File: config.mk
export PLATFORM = asap7
export DESIGN_NAME = weight_fetch_ctrl
export DESIGN_NICKNAME = d
export VERILOG_FILES = /design/src/rtl/weight_fetch_ctrl_pkg.sv /design/src/rtl/wfetch_skid_buf.sv /design/src/rtl/weight_fetch_ctrl.sv
export SDC_FILE = /design/constraint.sdc
export NUM_CORES = 1
export LEC_CHECK = 0
export ABC_AREA = 1
export BUFFER_PORTS_ARGS = -buffer_cell BUFx2_ASAP7_75t_R
export CORE_MARGIN = 2
export CORE_UTILIZATION = 41
export CORNER = BC
export CTS_CLUSTER_DIAMETER = 15
export DETAILED_ROUTE_END_ITERATION = 7
export PLACE_DENSITY = 0.7
export SYNTH_ARGS = -nofsm -noshare
export SYNTH_HDL_FRONTEND = slang
export SYNTH_HIERARCHICAL = 1
export SYNTH_MINIMUM_KEEP_SIZE = 0
export SYNTH_SLANG_ARGS = --single-unit
File: constraint.sdc
# times in ps, capacitances in fF
create_clock -name CLK -period 490 [get_ports CLK]
set_input_delay 49 -clock CLK [delete_from_list [all_inputs] [get_ports CLK]]
set_output_delay 49 -clock CLK [all_outputs]
set_load 2 [all_outputs]
File: src/rtl/weight_fetch_ctrl_pkg.sv
// Shared ANN parameter defaults and weight-fetch FSM state encodings.
// The LOAD state exists only when WFETCH_LOAD_EN is defined.
package weight_fetch_ctrl_pkg;

  localparam int WF_DEPTH  = 30;
  localparam int WF_ADDR_W = 5;
  localparam int WF_DATA_W = 16;

  typedef enum logic [1:0] {
    ST_IDLE  = 2'd0,
    ST_FETCH = 2'd1,
    ST_DRAIN = 2'd2
`ifdef WFETCH_LOAD_EN
    ,
    ST_LOAD  = 2'd3
`endif
  } wf_state_e;

endpackage

File: src/rtl/wfetch_skid_buf.sv
// Two-entry output FIFO for the weight stream; head entry is always presented.
// Callers guarantee no push when full and no pop when empty.
module wfetch_skid_buf #(
  parameter int W = 17
) (
  input  logic         clk,
  input  logic         rst,
  input  logic         push,
  input  logic [W-1:0] push_data,
  input  logic         pop,
  output logic [1:0]   count,
  output logic [W-1:0] head_data
);

  logic [W-1:0] mem [2];
  logic         rd_ptr;
  logic         wr_ptr;

  // Storage, pointers and occupancy.
  always_ff @(posedge clk) begin
    if (rst) begin
      mem[0] <= {W{1'b0}};
      mem[1] <= {W{1'b0}};
      rd_ptr <= 1'b0;
      wr_ptr <= 1'b0;
      count  <= 2'd0;
    end else begin
      if (push) begin
        mem[wr_ptr] <= push_data;
        wr_ptr      <= ~wr_ptr;
      end
      if (pop) begin
        rd_ptr <= ~rd_ptr;
      end
      count <= count + {1'b0, push} - {1'b0, pop};
    end
  end

  assign head_data = mem[rd_ptr];

endmodule

File: src/rtl/weight_fetch_ctrl.sv
// Streams DEPTH weights out of a BRAM with one-cycle read latency into a valid/ready port.
// Optional macro WFETCH_LOAD_EN adds a LOAD state that writes DEPTH words into the BRAM.
module weight_fetch_ctrl
  import weight_fetch_ctrl_pkg::*;
#(
  parameter int DEPTH  = WF_DEPTH,
  parameter int ADDR_W = WF_ADDR_W,
  parameter int DATA_W = WF_DATA_W
) (
  input  logic              CLK,
  input  logic              RST,
  input  logic              START,
  output logic              BUSY,
  output logic              DONE,
  output logic              BRAM_EN,
  output logic              BRAM_WE,
  output logic [ADDR_W-1:0] BRAM_ADDR,
  output logic [DATA_W-1:0] BRAM_DI,
  input  logic [DATA_W-1:0] BRAM_DO,
`ifdef WFETCH_LOAD_EN
  input  logic              LOAD_START,
  input  logic [DATA_W-1:0] LOAD_DATA,
  input  logic              LOAD_VALID,
  output logic              LOAD_READY,
`endif
  output logic [DATA_W-1:0] W_DATA,
  output logic              W_VALID,
  input  logic              W_READY,
  output logic              W_LAST
);

  wf_state_e         state;
  wf_state_e         state_next;
  logic [ADDR_W-1:0] cnt;
  logic              pend;
  logic              pend_last;
  logic              done_flag;
  logic [1:0]        fifo_count;
  logic [DATA_W:0]   head;
  logic              pop;
  logic              at_last;
  logic              issue;
  logic              load_wr;

  assign pop     = W_VALID && W_READY;
  assign at_last = (cnt == ADDR_W'(DEPTH - 1));
  // Occupancy after this cycle's pop must leave room for the word being requested.
  assign issue   = (state == ST_FETCH) &&
                   (({1'b0, fifo_count} + {2'b00, pend} - {2'b00, pop}) < 3'd2);
`ifdef WFETCH_LOAD_EN
  assign load_wr = (state == ST_LOAD) && LOAD_VALID;
`else
  assign load_wr = 1'b0;
`endif

  // State register.
  always_ff @(posedge CLK) begin
    if (RST) begin
      state <= ST_IDLE;
    end else begin
      state <= state_next;
    end
  end

  // Next-state logic; LOAD_START outranks START in IDLE.
  always_comb begin
    state_next = state;
    case (state)
      ST_IDLE: begin
`ifdef WFETCH_LOAD_EN
        if (LOAD_START) state_next = ST_LOAD;
        else if (START) state_next = ST_FETCH;
        else            state_next = ST_IDLE;
`else
        if (START) state_next = ST_FETCH;
        else       state_next = ST_IDLE;
`endif
      end
      ST_FETCH: begin
        if (issue && at_last) state_next = ST_DRAIN;
        else                  state_next = ST_FETCH;
      end
      ST_DRAIN: begin
        if (pop && W_LAST) state_next = ST_IDLE;
        else               state_next = ST_DRAIN;
      end
`ifdef WFETCH_LOAD_EN
      ST_LOAD: begin
        if (load_wr && at_last) state_next = ST_IDLE;
        else                    state_next = ST_LOAD;
      end
`endif
      default: state_next = ST_IDLE;
    endcase
  end

  // BRAM port and load handshake, decoded from state and counter.
  always_comb begin
    BRAM_EN   = 1'b0;
    BRAM_WE   = 1'b0;
    BRAM_ADDR = {ADDR_W{1'b0}};
    BRAM_DI   = {DATA_W{1'b0}};
`ifdef WFETCH_LOAD_EN
    LOAD_READY = 1'b0;
`endif
    case (state)
      ST_FETCH: begin
        BRAM_EN   = issue;
        BRAM_ADDR = cnt;
      end
`ifdef WFETCH_LOAD_EN
      ST_LOAD: begin
        LOAD_READY = 1'b1;
        BRAM_EN    = load_wr;
        BRAM_WE    = load_wr;
        BRAM_ADDR  = cnt;
        if (load_wr) BRAM_DI = LOAD_DATA;
        else         BRAM_DI = {DATA_W{1'b0}};
      end
`endif
      default: begin
        BRAM_EN = 1'b0;
      end
    endcase
  end

  // Address counter, read-pending tracking and completion pulse.
  always_ff @(posedge CLK) begin
    if (RST) begin
      cnt       <= {ADDR_W{1'b0}};
      pend      <= 1'b0;
      pend_last <= 1'b0;
      done_flag <= 1'b0;
    end else begin
      pend      <= issue;
      pend_last <= issue && at_last;
      done_flag <= (state != ST_IDLE) && (state_next == ST_IDLE);
      if (issue || load_wr) begin
        cnt <= at_last ? {ADDR_W{1'b0}} : cnt + ADDR_W'(1);
      end
    end
  end

  wfetch_skid_buf #(
    .W(DATA_W + 1)
  ) u_buf (
    .clk      (CLK),
    .rst      (RST),
    .push     (pend),
    .push_data({pend_last, BRAM_DO}),
    .pop      (pop),
    .count    (fifo_count),
    .head_data(head)
  );

  assign BUSY    = (state != ST_IDLE);
  assign DONE    = done_flag;
  assign W_VALID = (fifo_count != 2'd0);
  assign W_DATA  = head[DATA_W-1:0];
  assign W_LAST  = W_VALID && head[DATA_W];

endmodule

* After elaboration in Yosys (flattened, before gate mapping)
Memory sizes are Yosys's and may differ from the RTL's. A register that Yosys moved wholly into a read port is not among the register bits.
Cells that the tools add are included.
** Word-level totals
- Logic and storage cells :: 48
- Memories :: 1
- Input port bits :: 20
- Flip-flop bits (word level) :: 14
- Memory bits (writable) :: 34
- Output and inout bits :: 43
** Memories
- u_buf.mem :: depth 2, width 17, rd ports 1, clocked after Yosys merged registers in 1, wr ports 2, RTL line wfetch_skid_buf.sv:15 : logic [W-1:0] mem [2];
** Cells by class
- Equality and inequality tests :: 3
- Order comparisons :: 1
- Add/subtract/negate cells :: 5
- Bitwise logic cells :: 2
- Muxes and demuxes :: 17
- Reduce and logical (&&, ||, !) cells :: 11
** Operators by type and width (number)
- 17-bit two-way mux :: 1
- 17-bit OR reduction :: 1
- 1-bit two-way mux :: 11
- 5-bit two-way mux :: 2
- 1-bit logical AND :: 6
- 2-bit case mux with 3 select lines :: 1
- 5-bit by 1-bit adder with 5-bit output, second input constant :: 1
- 5-bit equality test, second input constant :: 1
- 2-bit zero test :: 2
- 2-bit two-way mux :: 2
- 2-bit nonzero test :: 2
- 2-bit by 1-bit adder with 3-bit output :: 1
- 3-bit by 2-bit less-than comparator with 1-bit output, second input constant :: 1
- 3-bit by 1-bit subtractor with 3-bit output :: 1
- 2-bit by 1-bit adder with 2-bit output :: 1
- 2-bit by 1-bit equality test with 1-bit output, second input constant :: 1
- 2-bit equality test, second input constant :: 1
- 1-bit NOT :: 2
- 2-bit by 1-bit subtractor with 2-bit output :: 1

* Depth between registers and ports, before layout
Gate-level depths: netlist of the first run.
- Word-level depth :: 10
- Mapped depth :: 9
- Gate-level depth less buffers :: 8

* Modules after synthesis
Netlist of the first run, hierarchy kept.
** By module, submodules not included
- wfetch_skid_buf :: instances 1, sequential area each 11.372 um^2, cells each 177, area an instance 24.319 um^2
- weight_fetch_ctrl :: instances 1, sequential area each 2.916 um^2, cells each 99, area an instance 11.110 um^2

* Worst setup path before layout of the first run
OpenSTA, ideal clock, no wires.
- Path kind :: reg-to-reg
- Start :: register u_buf.count[0]
- End :: register u_buf.count[1]
- Data arrival time :: 181.8 ps
- Required time :: 474.7 ps
- Clock period less this slack :: 197.1 ps
- Buffers on the path :: 1
- Library setup time :: 15.3 ps
- Slack :: 292.9 ps
- Cell stages (with the launch flop) :: 10
- Cell sequence :: DFFHQNx1 > INVx1 > INVx2 > NAND2x2 > AND2x2 > BUFx3 > NAND2x1 > XOR2x2 > AND2x2 > NOR2x1
** On the way
- Word-level cells in the longest chain between the ends :: 3
- Elaborated cells on any way between the ends :: 4
- Those cells by class :: add/sub: 2; reduce/logical: 2
** Ends and longest elaborated chain
- from (decl) :: RTL line wfetch_skid_buf.sv:11 : output logic [1:0] count,
- from (signal assigned) :: RTL line wfetch_skid_buf.sv:35 : count <= count + {1'b0, push} - {1'b0, pop};
- 2-bit nonzero test :: RTL line weight_fetch_ctrl.sv:158 : assign W_VALID = (fifo_count != 2'd0);
- named net W_VALID :: RTL line weight_fetch_ctrl.sv:27 : output logic W_VALID,
- 1-bit logical AND :: RTL line weight_fetch_ctrl.sv:45 : assign pop = W_VALID && W_READY;
- named net pop :: RTL line weight_fetch_ctrl.sv:40 : logic pop;
- 2-bit by 1-bit subtractor with 2-bit output :: RTL line wfetch_skid_buf.sv:35
The timed path passes the listed nets, and every way through them passes these cells.
A chain may end at the register's enable or synchronous reset.

==> impl_summary.txt, run 1 <==
----------------------------------------------------
[STA]
  Final Hold Slack ... 14.4 ps
  Endpoints failing hold ... 0
  Final period demand of the worst path ... 292 ps
  RSZ-0062 raised after global routing ... no
  Transition time of the tightest slew-check pin ... 214 ps
  Post-route fraction of the period consumed by the critical path ... 59.5%
  Accumulated negative setup slack ... 0 ps
  Max-slew violation total from the final report ... 0
  FMAX ... 3.43 GHz
  Number of setup violations in the final report ... 0
  Relative slew slack ... 33.1%
  Setup clock skew after layout ... 4.34 ps

[Clock tree]
  Post-CTS Setup Repair Bufs ... 0
  TritonCTS buffer count ... 5
  Post_cts resized ... 0
  CTS Sinks ... 49
  H-Tree Level Count ... 2
  Maximum clock insertion buffer count ... 2
  Clk Latency, worst-skew pair ... 43 ps
  CTS tree ... built
  Hold buffers post-CTS ... 0
  Clock tree root buffer cell ... BUFx2
  Clock transition at the registers of the reported paths ... 35 ps

[GRT]
  Number of global-route vias before repair ... 2052
  Grt M3 use ... 7.78%
  Total track usage ... 4.26%
  M4 track utilization from global routing ... 2.06%
  GR peak layer ... M2
  Total grt overflow ... 0
  GR M2 Demand/Resource ... 9.55%
  First-pass GRT wire length ... 996 µm
  Pin count of the biggest net entering global routing ... 35

[Route]
  Number of remaining DRC errors ... 0
  Mean routed wirelength per cell ... 1.62 µm
  Iteration-0 DRC Markers ... 39
  Average vias per placed instance ... 5.70
  Total length of routed wires ... 617 µm
  Pre-antenna DRT Iters ... 2
  Total number of vias ... 2177
  Final ANT Viol Nets ... 0

[Finish]
  Area Growth Syn to Fin ... 11.2%
  Number of diodes ... 0
  Final std cell area, no fill ... 39.4 µm²
  Fill cell count ... 455
  Commonest cells after routing, fill and taps aside ... 50 x INVx1, 50 x BUFx2, 49 x DFFHQNx1
  Fraction of final layout cells with drive strength greater than 1 ... 25.3%
  Count of placed standard cells in the final layout, fillers left out ... 382
  Net total in the final layout ... 335

[Placed design]
  Number of I/O port buffers ... 45
  Placed cell areas ... 38.7 µm²
  Number of placed instances with taps included ... 374
  Last weighted congestion value of the routability-driven placer ... 0.517
  Half-perimeter wire length after placement ... 478 µm

[Job]
  MaxCap Viol Count ... 0

[Yosys]
  Sequential area share after synthesis ... 40.3%
  Distinct cell type count after synthesis ... 27
  Synth Area per Inst ... 0.128 µm²
  Cell Area, Synth ... 35.4 µm²
  Main flop type after synthesis ... DFFHQNx1
  Cells after Synth ... 276
  Share of synthesized flip-flops with an asynchronous set or reset ... 0%
  Yosys warnings ... 33
  #FFs+latches synth ... 49

[Power]
  Sequential group share of total power ... 51.8%
  PwrDens ... 8960 nW/µm²
  Relative contribution of combinational cells to total power ... 25.3%
  P_int ... 233 µW
  Largest vdd supply drop ... 0.00232 V
  Clock network fraction of total power ... 23.0%
  Leak ... 0.0219 µW
  Switching share of power ... 34.0%
  Overall power of the completed layout ... 353 µW
  Switching power summed over all nets ... 120 µW

[Floorplanning]
  Site Rows ... 33
  Die H ... 13.3 µm
  Core ar. ... 82.3 µm²
  Effective utilization at floorplan ... 43.1%
  Die area ... 177 µm²
  Number of top-level pins ... 63
  Horizontal die dimension ... 13.3 µm

[Worst setup path]
  Worst setup endpoint ... W_LAST
  Signal arrival time at the worst endpoint ... 243 ps
  Depth of the worst register-to-register path ... 4
  R2R setup slack ... 280 ps
  Cell with the largest stage delay on the worst path ... DFFHQNx1
  Max FO, Critical Path ... 34
  Crit path cell chain ... NOR2x1 > AO21x1 > AND2x2 > BUFx2
  End of the worst register-to-register path ... state[1]
  Kind of end point of the critical path ... output pin
  Worst path max stage delay ... 127 ps
  WS Path Type ... reg -> out
  Startpoint type of the worst setup path ... flop
  Data required time of the worst path ... 441 ps

[Outcome]
  Outcome ... complete, no violations

[Min path]
  Hold Path Stages ... 3
  Class of the worst hold path ... in -> reg

----------------------------------------------------
-- cells in the mapped netlist, types with 3 or more instances --
| library cell | number | share of area, % |
|---|---|---|
| DFFHQNx1 | 49 | 40 |
| OAI22x1 | 17 | 7.0 |
| OA21x2 | 3 | 0.86 |
| BUFx3 | 3 | 0.74 |
| AO21x1 | 22 | 5.4 |
| XOR2x2 | 6 | 2.7 |
| OAI21x1 | 5 | 1.6 |
| NAND2x2 | 4 | 1.6 |
| NOR2x1 | 28 | 6.9 |
| NAND2x1 | 14 | 3.5 |
| NAND3x1 | 4 | 1.8 |
| AO22x1 | 16 | 5.9 |
| BUFx2 | 22 | 4.5 |
| INVx1 | 50 | 6.2 |
| AND2x2 | 5 | 1.2 |
| AOI21x1 | 11 | 3.6 |
-- kinds of logic (layout without fill, tap and decap cells) --
kind of cell              count (synthesis)  in the layout  share of synthesized area, %
AOI/OAI and AO/OA                        75             75                          24.9
buffers and inverters                    84            108                          14.7
xor gates and xnor gates                  6              6                          2.72
and+or+nand+nor                          61             61                          17.2
DFF                                      49             49                          40.3
other                                     1             17                         0.123
-- cell type report --
type	count	area (µm²)	area share, %
multi-input cells	142	15.9	40.3
inverters	55	2.54	6.44
flip-flops and latches	49	14.3	36.3
tie cells	17	0.744	1.89
clock inverters	2	0.146	0.370
clock buffers	6	0.598	1.52
well taps	66	1.92	4.89
repair buffers	45	3.28	8.33
-- how the worst min path moves through the flow --
stage                         start          endpoint  slack [ps]
floorplan           u_buf/mem[1][0]   u_buf/mem[1][0]          36
global placement    u_buf/mem[1][4]   u_buf/mem[1][4]          37
detailed placement  u_buf/mem[1][3]   u_buf/mem[1][3]          37
CTS                     BRAM_DO[10]  u_buf/mem[1][10]          14
global route             BRAM_DO[4]   u_buf/mem[1][4]          13
finish                   BRAM_DO[4]   u_buf/mem[1][4]          14
-- layer usage --
layer | vias up | wire length, µm
M1 | 920 | -
M2 | 1120 | 265
M3 | 99 | 274
M4 | 38 | 49
M5 | 0 | 28
M6 | 0 | 0
M7 | - | 0
-- per-stage QoR --
stage | setup slack (ps) | util, %
2_1_floorplan | 293 | -
5_1_grt | 187 | 47.9
4_1_cts | 194 | 47.9
6_report | 198 | 47.9
3_3_place_gp | 245 | 47.0
3_5_place_dp | 244 | 47.0
-- registers in the layout (all words and copies together) (netlist names), named ones only --
name	flops
state	2
u_buf/wr_ptr	1
cnt	5
u_buf/count	2
pend	1
u_buf/mem	34
DONE	1
u_buf/rd_ptr	1
pend_last	1
-- worst max-delay path: cells and delay by family, from the launching register on --
kind / cells / cell delay (ps)
flip-flops: 1 / 127
AND/OR/NAND/NOR: 2 / 36
AO/OA/AOI/OAI: 1 / 22
buffers and inverters: 1 / 15
-- power by group through the flow --
stage / clock (µW) / combinational [µW] / sequential, µW
6_report: 81.1 / 89.2 / 183
5_1_grt: 86.5 / 94.6 / 184
4_1_cts: 82.8 / 90.2 / 183
3_5_place_dp: 0 / 90.0 / 189
3_3_place_gp: 0 / 89.5 / 189
2_1_floorplan: 0 / 93.9 / 178
Note: power is estimated with default switching activity, not from simulation.
==> inputs of run 2 (changes only) <==
==> constraint.sdc (replaced) <==
# times in ps, capacitances in fF
create_clock -name CLK -period 271 [get_ports CLK]
set_input_delay 27.1 -clock CLK [delete_from_list [all_inputs] [get_ports CLK]]
set_output_delay 27.1 -clock CLK [all_outputs]
set_load 2 [all_outputs]
==> run 2 against run 1 <==
Clock-buffer cell count grew 2; combinational power grew 110%; register-to-register slack lost 200 ps; power grew 100%; via count up 5.0%; final cell count rose by 5.2%; global-route usage is 0.10 points higher; design area rose by 5.3%; critical path type unchanged.
==> impl_summary.txt, run 2 (same netlist as run 1, synthesis figures left out) <==
----------------------------------------------------
[Route]
  Pre-antenna DRT Iters ... 3 (+1)
  Final ANT Viol Nets ... 0 (unchanged)
  Number of remaining DRC errors ... 0 (unchanged)
  Average vias per placed instance ... 5.68 (-0.26%)
  Iteration-0 DRC Markers ... 28 (-28%)
  Mean routed wirelength per cell ... 1.59 µm (-1.6%)
  Total length of routed wires ... 639 µm (+3.6%)
  Total number of vias ... 2285 (+5.0%)

[STA]
  RSZ-0062 raised after global routing ... no
  Transition time of the tightest slew-check pin ... 62.3 ps (-152 ps)
  FMAX ... 4.39 GHz
  Relative slew slack ... 80.5% (+47 points)
  Final period demand of the worst path ... 228 ps
  Setup clock skew after layout ... 4.37 ps (+0.0298 ps)
  Least setup slack across all paths after layout ... 43.4 ps (-155 ps)
  Max-slew violation total from the final report ... 0 (unchanged)
  Endpoints failing hold ... 0 (unchanged)
  Post-route fraction of the period consumed by the critical path ... 84.0%
  Number of setup violations in the final report ... 0 (unchanged)
  Accumulated negative setup slack ... 0 ps (unchanged)

[Power]
  Largest vdd supply drop ... 0.00505 V (+120%)
  PwrDens ... 17400 nW/µm² (+94%)
  Leak ... 0.0236 µW (+7.8%)

[Clock tree]
  Maximum clock insertion buffer count ... 2 (unchanged)
  Clock transition at the registers of the reported paths ... 35 ps (about the same)
  Clk Latency, worst-skew pair ... 42 ps (about the same)
  TritonCTS buffer count ... 5 (unchanged)
  CTS Sinks ... 49 (unchanged)
  Post_cts resized ... 0 (unchanged)
  CTS tree ... built
  Clock tree root buffer cell ... BUFx2
  H-Tree Level Count ... 2 (unchanged)
  Hold buffers post-CTS ... 17 (+17)
  Post-CTS Setup Repair Bufs ... 0 (unchanged)

[Finish]
  Number of flip-flops under the largest register name ... 34 (unchanged)
  Area Growth Syn to Fin ... 17.0%
  Net total in the final layout ... 355 (+6.0%)
  Fraction of final layout cells with drive strength greater than 1 ... 29.8% (+4.4 points)
  Register with the highest flop count ... u_buf/mem
  Sequential Area ... 14.3 µm² (unchanged)
  Number of diodes ... 0 (unchanged)
  Commonest cells after routing, fill and taps aside ... 68 x BUFx2, 50 x INVx1, 49 x DFFHQNx1
  Most frequent standard cell in the layout excluding fill and tap cells ... BUFx2
  Fill cell count ... 433 (-4.8%)
  Biggest regs ... u_buf/mem: 34 flops, cnt: 5 flops
  Area of the multi-input gates ... 15.9 µm² (unchanged)

[Worst setup path]
  Max FO, Critical Path ... 26 (-24%)
  Startpoint type of the worst setup path ... flop
  R2R setup slack ... 76 ps (-204 ps)
  WS Path Type ... reg -> out
  Crit path cell chain ... BUFx3 > NOR2x1 > AO21x1 > BUFx2
  Worst path max stage delay ... 66 ps (-61 ps)
  Signal arrival time at the worst endpoint ... 201 ps (-42 ps)
  Data required time of the worst path ... 244 ps (-197 ps)
  Cell with the largest stage delay on the worst path ... DFFHQNx1
  Kind of end point of the critical path ... output pin

[Outcome]
  Outcome ... complete, no violations

[Placed design]
  Number of I/O port buffers ... 45 (unchanged)
  Half-perimeter wire length after placement ... 485 µm (+1.6%)
  Last weighted congestion value of the routability-driven placer ... 0.525 (+1.6%)
  Dpl ws ... 75.6 ps (-168 ps)

[Min path]
  Class of the worst hold path ... in -> reg

[GRT]
  Total grt overflow ... 0 (unchanged)
  Pin count of the biggest net entering global routing ... 27 (-23%)
  Number of global-route vias before repair ... 2225 (+8.4%)
  First-pass GRT wire length ... 1.04 mm (+4.7%)
  Total track usage ... 4.36% (+0.10 points)

[Floorplanning]
  Site Rows ... 33 (unchanged)
  Effective utilization at floorplan ... 43.1% (unchanged)
  Horizontal die dimension ... 13.3 µm (unchanged)
  Die area ... 177 µm² (unchanged)
  Core ar. ... 82.3 µm² (unchanged)
  Number of top-level pins ... 63 (unchanged)
  Die H ... 13.3 µm (unchanged)

[Job]
  MaxCap Viol Count ... 0 (unchanged)

----------------------------------------------------
run 2: changes by cell type in the layout (fill, tap and decap cells not counted):
cell,previous run,this run
BUFx3,0,3
BUFx12,1,0
BUFx2,50,68
INVx3,4,2
BUFx24,0,2
run 2: cell type report:
class                           instances  share of cell area, %
Tap cell                               66                   4.64
Timing Repair Buffer                   65                   11.5
Multi-Input combinational cell        142                   38.3
Inverter                               55                   6.12
Clock buffer                            8                   3.16
Tie cell                               17                   1.79
Sequential cell                        49                   34.5
run 2: worst paths after layout:
| check | from | endpoint | cells after the start |
|---|---|---|---|
| worst min-delay path | BRAM_DO[10] | u_buf/mem[1][10] | 4 |
| worst max-delay path | flop | W_DATA[11] | 4 |
| worst min register to register | u_buf/mem[1][1] | u_buf/mem[1][1] | 1 |
| worst max register to register | u_buf/count[0] | u_buf/count[1] | 8 |
run 2: where the power goes:
group / total [µW] / internal (µW) / leakage (µW) / switching, µW
sequential: 316 / 300 / 0.00805 / 16.6
combinational: 185 / 73.4 / 0.0144 / 112
clock: 221 / 128 / 0.00117 / 92.6
run 2: metrics by stage:
stage	cell area [µm²]	util, %	hold WS (ps)	instances	power [µW]
floorplan	36.1	-	27.3	292	491
global placement	38.9	47.3	37.0	377	506
detailed placement	38.9	47.3	37.1	377	508
CTS	41.5	50.4	3.49	402	726
global route	41.5	50.4	3.19	402	743
finish	41.5	50.4	4.26	402	722
run 2: per-layer routing:
metal	up-vias	wire [µm]	global-route usage (%)	part of all wire (%)
M1	960	-	-	-
M2	1194	265	9.56	41
M3	95	292	8.52	46
M4	36	53	1.93	8.3
M5	0	27	1.23	4.2
M6	0	0	0	0
M7	-	0	0	0
run 2: worst max-delay path, delay by kind of cell, from the launching register on:
| kind | cells | cell delay [ps] |
|---|---|---|
| AOI/OAI and AO/OA | 1 | 17 |
| buffers and inverters | 2 | 58 |
| and+or+nand+nor | 1 | 13 |
| DFF | 1 | 66 |
